[src/rtl/chip8_pkg.sv]
// Shared constants and types for the CHIP-8 memory slice.
// Imported by the responder and the byte RAM.
package chip8_pkg;

  localparam int DEF_ADDR_W    = 12;
  localparam int DEF_MEM_BYTES = 4096;

  localparam logic [11:0] PROG_START = 12'h200;
  localparam logic [11:0] FONT_BASE  = 12'h000;

  typedef enum logic [1:0] {
    RSP_IDLE,
    RSP_RD_HI,
    RSP_RD_LO,
    RSP_RESP
  } rsp_state_e;

endpackage

[src/rtl/chip8_mem_responder.sv]
// Handshaked fetch/load/store responder for the CHIP-8 core.
// One request in flight; wide reads are split into two byte reads.
module chip8_mem_responder
  import chip8_pkg::*;
#(
  parameter int ADDR_W    = DEF_ADDR_W,
  parameter int MEM_BYTES = DEF_MEM_BYTES
) (
  input  logic              clk,
  input  logic              rst_n,
  input  logic              req_valid,
  output logic              req_ready,
  input  logic [ADDR_W-1:0] req_addr,
  input  logic              req_we,
  input  logic              req_wide,
  input  logic [7:0]        req_wdata,
  output logic              rsp_valid,
  input  logic              rsp_ready,
  output logic [15:0]       rsp_data,
  output logic              rsp_err,
  output logic              mem_en,
  output logic              mem_we,
  output logic [ADDR_W-1:0] mem_addr,
  output logic [7:0]        mem_wdata,
  input  logic [7:0]        mem_rdata
);

  localparam logic [ADDR_W:0] MEM_END =
    (ADDR_W+1)'(MEM_BYTES);
  localparam logic [ADDR_W:0] EXT_ONE =
    (ADDR_W+1)'(1);
  localparam logic [ADDR_W-1:0] A_ONE =
    ADDR_W'(1);

  rsp_state_e        state_q;
  rsp_state_e        state_d;
  logic [ADDR_W-1:0] addr_q;
  logic              wide_q;
  logic              hi_ok_q;
  logic              lo_ok_q;
  logic [15:0]       data_q;
  logic              err_q;

  logic [ADDR_W:0] req_ext;
  logic            hi_ok;
  logic            lo_ok;
  logic            is_wide;
  logic            accept;
  logic            hi_cap;
  logic            lo_cap;

  // Range checks run one bit wider so the end of memory cannot wrap.
  assign req_ext = {1'b0, req_addr};
  assign hi_ok   = req_ext < MEM_END;
  assign lo_ok   = (req_ext + EXT_ONE) < MEM_END;
  assign is_wide = req_wide & ~req_we;

  assign req_ready = rst_n & (state_q == RSP_IDLE);
  assign accept    = req_valid & req_ready;
  assign hi_cap    = state_q == RSP_RD_HI;
  assign lo_cap    = state_q == RSP_RD_LO;

  assign rsp_valid = state_q == RSP_RESP;
  assign rsp_data  = data_q;
  assign rsp_err   = err_q;

  always_ff @(posedge clk or negedge rst_n) begin
    if (!rst_n) begin
      state_q <= RSP_IDLE;
    end else begin
      state_q <= state_d;
    end
  end

  always_comb begin
    state_d   = state_q;
    mem_en    = 1'b0;
    mem_we    = 1'b0;
    mem_addr  = '0;
    mem_wdata = 8'h00;
    unique case (state_q)
      RSP_IDLE: begin
        if (rst_n) begin
          mem_en    = req_valid & hi_ok;
          mem_we    = req_valid & req_we & hi_ok;
          mem_addr  = req_addr;
          mem_wdata = req_wdata;
        end
        if (accept) begin
          state_d = req_we ? RSP_RESP : RSP_RD_HI;
        end
      end
      RSP_RD_HI: begin
        if (wide_q) begin
          mem_en   = lo_ok_q;
          mem_addr = addr_q + A_ONE;
          state_d  = RSP_RD_LO;
        end else begin
          state_d = RSP_RESP;
        end
      end
      RSP_RD_LO: state_d = RSP_RESP;
      RSP_RESP: begin
        if (rsp_ready) begin
          state_d = RSP_IDLE;
        end
      end
      default: state_d = RSP_IDLE;
    endcase
  end

  always_ff @(posedge clk or negedge rst_n) begin
    if (!rst_n) begin
      addr_q  <= '0;
      wide_q  <= 1'b0;
      hi_ok_q <= 1'b0;
      lo_ok_q <= 1'b0;
      data_q  <= 16'h0000;
      err_q   <= 1'b0;
    end else begin
      unique case (1'b1)
        accept: begin
          addr_q  <= req_addr;
          wide_q  <= is_wide;
          hi_ok_q <= hi_ok;
          lo_ok_q <= is_wide & lo_ok;
          data_q  <= 16'h0000;
          err_q   <= ~hi_ok | (is_wide & ~lo_ok);
        end
        hi_cap: begin
          if (wide_q) begin
            data_q[15:8] <= hi_ok_q ? mem_rdata : 8'h00;
          end else begin
            data_q <= {8'h00,
                       hi_ok_q ? mem_rdata : 8'h00};
          end
        end
        lo_cap: begin
          data_q[7:0] <= lo_ok_q ? mem_rdata : 8'h00;
        end
        default: ;
      endcase
    end
  end

endmodule

[config.mk]
export PLATFORM = ihp-sg13g2
export DESIGN_NAME = chip8_mem_responder
export DESIGN_NICKNAME = d
export VERILOG_FILES = /design/src/rtl/chip8_pkg.sv /design/src/rtl/chip8_mem_responder.sv
export SDC_FILE = /design/constraint.sdc
export NUM_CORES = 1
export LEC_CHECK = 0
export BUFFER_PORTS_ARGS = -buffer_cell sg13g2_buf_1
export CAP_MARGIN = 0
export CORE_MARGIN = 35
export CORE_UTILIZATION = 30
export CTS_CLUSTER_SIZE = 8
export DETAILED_ROUTE_END_ITERATION = 7
export PLACE_DENSITY = 0.59
export SLEW_MARGIN = 20
export SYNTH_ARGS = -nofsm -noshare
export SYNTH_HDL_FRONTEND = slang
export SYNTH_SLANG_ARGS = --single-unit
[constraint.sdc]
create_clock -name clk -period 2.15 [get_ports clk]
set_clock_uncertainty 0.15 [all_clocks]
set_input_delay 0.43 -clock clk [delete_from_list [all_inputs] [get_ports clk]]
set_output_delay 0.43 -clock clk [all_outputs]
set_load 0.01 [all_outputs]
Word-level counts from Yosys, hierarchy flattened
Index checks and enable logic that the tools add are counted.
{"block": "word_totals", "reg_bits": 34, "latch_bits": 0, "ram_bits": 0, "mem_bits_ro": 0, "in_bits": 34, "out_inout_bits": 41, "wordCells": 56, "memories": 0}
{"block": "classes", "add_sub_neg": 2, "multipliers": 0, "div_mod_pow": 0, "magnitude_cmp": 2, "eq_ne": 6, "shift": 0, "mux": 21, "bitwise_logic": 12, "reduce_logical": 5}
{"operator": "$mux W8", "count": 6}
{"operator": "$mux W12", "count": 2}
{"operator": "$pmux W12 S2", "count": 1}
{"operator": "$pmux W8 S3", "count": 1}
{"operator": "$pmux W8 S2", "count": 1}
{"operator": "$add A12 B1 Y13 const B", "count": 1}
{"operator": "$lt A12 B13 Y1 const B", "count": 1}
{"operator": "$lt A13 B13 Y1 const B", "count": 1}
{"operator": "$add A12 B1 Y12 const B", "count": 1}
{"operator": "$and A1 B1 Y1", "count": 8}
{"operator": "$pmux W2 S4", "count": 1}
{"operator": "$mux W2", "count": 3}
{"operator": "$mux W1", "count": 5}
{"operator": "$eq A2 B2 Y1 const B", "count": 2}
{"operator": "$ne A2 B2 Y1 const B", "count": 2}
{"operator": "$reduce_and A2 Y1", "count": 2}
{"operator": "$not A1 Y1", "count": 3}
{"operator": "$reduce_bool A3 Y1", "count": 1}
{"operator": "$eq A2 B1 Y1 const B", "count": 1}
{"operator": "$logic_not A2 Y1", "count": 1}
{"operator": "$ne A2 B1 Y1 const B", "count": 1}
{"operator": "$pmux W1 S2", "count": 1}
{"operator": "$reduce_bool A2 Y1", "count": 1}
{"operator": "$or A1 B1 Y1", "count": 1}

Logic depth before layout (Yosys ltp)
{"block": "logic_depth", "ltp_word": 5, "mapped_depth": 6, "mapped_depth_nobuf": 4}

Worst setup path after synthesis
OpenSTA, ideal clock, no wires.
{"block": "synth_timing", "kind": "input to output", "startpoint": "in rst_n", "endpoint": "out mem_addr[10]", "arrival_ps": 882, "required_time_ps": 1570, "slack_ps": 688, "path_stages": 5, "path_buffers": 2, "path_cell_list": "and2_1 buf_1 buf_1 nand2_1 o21ai_1"}
{"block": "synth_via", "elab_chain_len": 2}
{"element": "start, declared", "line": "chip8_mem_responder.sv:10", "source": "input logic rst_n,"}
{"element": "$mux W12", "line": "chip8_mem_responder.sv:83", "source": "if (rst_n) begin"}
{"element": "$pmux W12 S2", "line": "chip8_mem_responder.sv:81", "source": "unique case (state_q)"}
{"element": "end, declared", "line": "chip8_mem_responder.sv:23", "source": "output logic [ADDR_W-1:0] mem_addr,"}
No other way between the ends.

Worst setup path in the final report
{"block": "layout_timing", "startpoint": "reg addr_q[0]", "endpoint": "out mem_addr[10]"}
{"block": "layout_via", "elab_chain_len": 3}
{"element": "start, declared", "line": "chip8_mem_responder.sv:37", "source": "logic [ADDR_W-1:0] addr_q;"}
{"element": "start signal, assigned", "line": "chip8_mem_responder.sv:123", "source": "addr_q <= req_addr;"}
{"element": "$add A12 B1 Y12", "line": "chip8_mem_responder.sv:96", "source": "mem_addr = addr_q + A_ONE;"}
{"element": "$mux W12", "line": "chip8_mem_responder.sv:94", "source": "if (wide_q) begin"}
{"element": "$pmux W12 S2", "line": "chip8_mem_responder.sv:81"}
No other way between the ends.

==> results.json <==
{
  "ff2ff_setup_slack_ns": 0.84,
  "area_growth_pct": 23.09,
  "coreArea_sq_mm": 0.01019,
  "max_freq_mhz": 514.9,
  "cts_setup_buffers": 0,
  "antennaDiodeCount": 0,
  "power.total_uw": 2220,
  "crit_start": "addr_q[0]$_DFFE_PN0P_",
  "drt_iter0_drc": 67,
  "cpMaxStageDelayCell": "nand4_1",
  "hp-class": "register to register",
  "dp_hpwl_microns": 7479,
  "insertion_delay_ns": 0.22,
  "r2r_start": "state_q[0]$_DFFE_PN0P_",
  "final_core_util_pct": 39.10,
  "nets": 314,
  "grt_usage_pct": 3.919,
  "ys_types": 26,
  "ys_warn_count": 1,
  "period_share_pct": 90.34,
  "end_kind": "output pin",
  "rsz0062_at_grt": "no",
  "cts.htree.levels": 3,
  "clock_sinks": 34,
  "dieHeight_microns": 173.9,
  "irDropWorstVdd_mv": 2.778,
  "drcViolationCount": 0,
  "synthCells": 187,
  "numCtsBuffers": 9,
  "synth_seq_cells": 34,
  "reg2regPathDepth": 5,
  "routed_via_density": 5.637,
  "drive_above_1_share_pct": 3.873,
  "final.setup.tns_ns": 0,
  "critPathMaxFanout": 7,
  "r2r_end": "rsp_data[5]$_DFFE_PN0P_",
  "grt_max_degree": 9,
  "gp_congestion": 0.5621,
  "fp-row-count": 26,
  "grt_pass1_vias": 1732,
  "yosys-top-cells-count": "34 x dfrbpq_1, 24 x o21ai_1, 23 x nand2_1, 20 x mux2_1, 19 x and2_1",
  "cp.arrival_ns": 1.36,
  "dr_total_vias": 1601,
  "cp.required_ns": 1.57,
  "crit_chain": "nand4_1 -> nor4_1 -> xnor2_1 -> o21ai_1 -> buf_1",
  "final-setup-viol-count": 0,
  "cp_num_cells": 5,
  "wirelength_microns": 8920,
  "boundaryPins": 75,
  "synth_top_area_share_pct": 51.46,
  "cts_resized": 0,
  "critical_path_buf_inv_count": 1,
  "slowest_delay_ns": 0.31,
  "syn-num-nets": 221,
  "max-slew-margin-rel_pct": 84.14,
  "cts_tree": "built",
  "p_per_area_mw_per_mm2": 557.1,
  "yosys-top-cells-area": "dfrbpq_1 51%, mux2_1 11%, o21ai_1 6.7%",
  "gr-total-overflow": 0,
  "leakagePower_uw": 0.3978,
  "hold_viol_final": 0,
  "cpLargestDelayFamily": "simple AND/OR/NAND/NOR gates",
  "grt_pass1_wl_microns": 12800,
  "syn_area_per_cell_sq_um": 17.31,
  "worst_slew_pin_slew_ns": 0.3976,
  "hold_buffers": 0,
  "synth_area_sq_mm": 0.003237,
  "cap_viol_max_count": 0,
  "status": "completed",
  "antenna_found_initial": 0,
  "ant_nets": 0,
  "synth-seq-area-share_pct": 51.46,
  "dieWidth_microns": 173.9,
  "worstSetupPathType": "register to output pin",
  "fin_crit_ns": 1.942,
  "ys.flop_type": "dfrbpq_1",
  "yosys.area.top_type": "dfrbpq_1",
  "clk_pin_slew_ns": 0.04,
  "taps": 0,
  "drv_fanout": 0,
  "cts-root-buf": "buf_4",
  "io_buffers": 74,
  "crit_end": "mem_addr[10]",
  "start_kind": "register",
  "final_max_slew_viol_count": 0,
  "die_area_sq_mm": 0.03023,
  "yosysMostFrequentCell": "dfrbpq_1",
  "wl_per_cell_microns": 31.41,
  "clock_path_buffers": 2,
  "start_util_pct": 31.77,
  "drt-pass1-iter-count": 4
}
==> worst min-delay path: stages, from the launching register on <==
cell	delay, ns
dfrbpq_1	0.18
nand3_1	0.04
o21ai_1	0.04
==> layer usage <==
layer	part of all wire [%]	routed length, microns	global-route usage, %	vias to the layer above
Metal2	53	4684	9.436	732
Metal4	1.2	109	0	0
Metal1	-	-	-	850
Metal5	0	0	0	-
Metal3	46	4126	6.530	19
==> how the worst min path moves through the flow <==
stage / start / to / depth (start not counted)
5_1_grt: rsp_data[13]$_DFFE_PN0P_ / rsp_data[13]$_DFFE_PN0P_ / 2
4_1_cts: rsp_data[15]$_DFFE_PN0P_ / rsp_data[15]$_DFFE_PN0P_ / 2
3_5_place_dp: rsp_data[15]$_DFFE_PN0P_ / rsp_data[15]$_DFFE_PN0P_ / 2
2_1_floorplan: lo_ok_q$_DFFE_PN0P_ / lo_ok_q$_DFFE_PN0P_ / 2
3_3_place_gp: rsp_data[13]$_DFFE_PN0P_ / rsp_data[13]$_DFFE_PN0P_ / 2
6_report: rsp_data[15]$_DFFE_PN0P_ / rsp_data[15]$_DFFE_PN0P_ / 2
==> per-stage QoR <==
step | hold WS [ns] | cells | setup slack [ns] | area (sq um)
after floorplan | 0.1226 | 187 | 0.6884 | 3237
after global placement | 0.1253 | 269 | 0.4333 | 3821
after detailed placement | 0.1285 | 269 | 0.3458 | 3821
after CTS | 0.1401 | 284 | 0.1998 | 3984
after global routing | 0.1549 | 284 | 0.09845 | 3984
final | 0.1382 | 284 | 0.2077 | 3984
==> sequential cells by signal (all words and copies together) (netlist names) <==
name	flops
rsp_err	1
wide_q	1
addr_q	12
lo_ok_q	1
hi_ok_q	1
state_q	2
rsp_data	16
==> cells in the final DEF (no fill, tap or decap) <==
cell,count
buf_1,90
dfrbpq_1,34
o21ai_1,24
nand2_1,23
inv_1,20
mux2_1,20
and2_1,19
nand3_1,12
buf_4,9
xnor2_1,7
nand4_1,5
xor2_1,4
nor3_1,3
nor4_1,2
or2_1,2
nor2_2,1
nor2b_1,1
nor2_1,1
and4_1,1
nand2b_1,1
nand3b_1,1
a21oi_2,1
or3_1,1
a221oi_1,1
a22oi_1,1
==> power breakdown <==
group	switching [uW]	internal, uW
Clock	160	162
Combinational	300	301
Sequential	121	1180
==> kinds of logic (layout without fill, tap and decap cells) <==
kind of cell	Yosys count	after routing	synth area share, %
compound gates	27	27	7.959
xor+xnor	11	11	4.933
buf+inv	22	119	4.484
flops	34	34	51.46
mux	20	20	11.21
simple gates	73	73	19.96
==> layout make-up <==
| class | instances | area, sq um |
|---|---|---|
| fillers | 682 | 6205 |
| multi-input cells | 131 | 1426 |
| clock buffers | 9 | 130.6 |
| flip-flops and latches | 34 | 1666 |
| clock inverters | 6 | 32.66 |
| inverters | 14 | 76.20 |
| repair buffers | 90 | 653.2 |
Power figures use the tool's default switching activity.
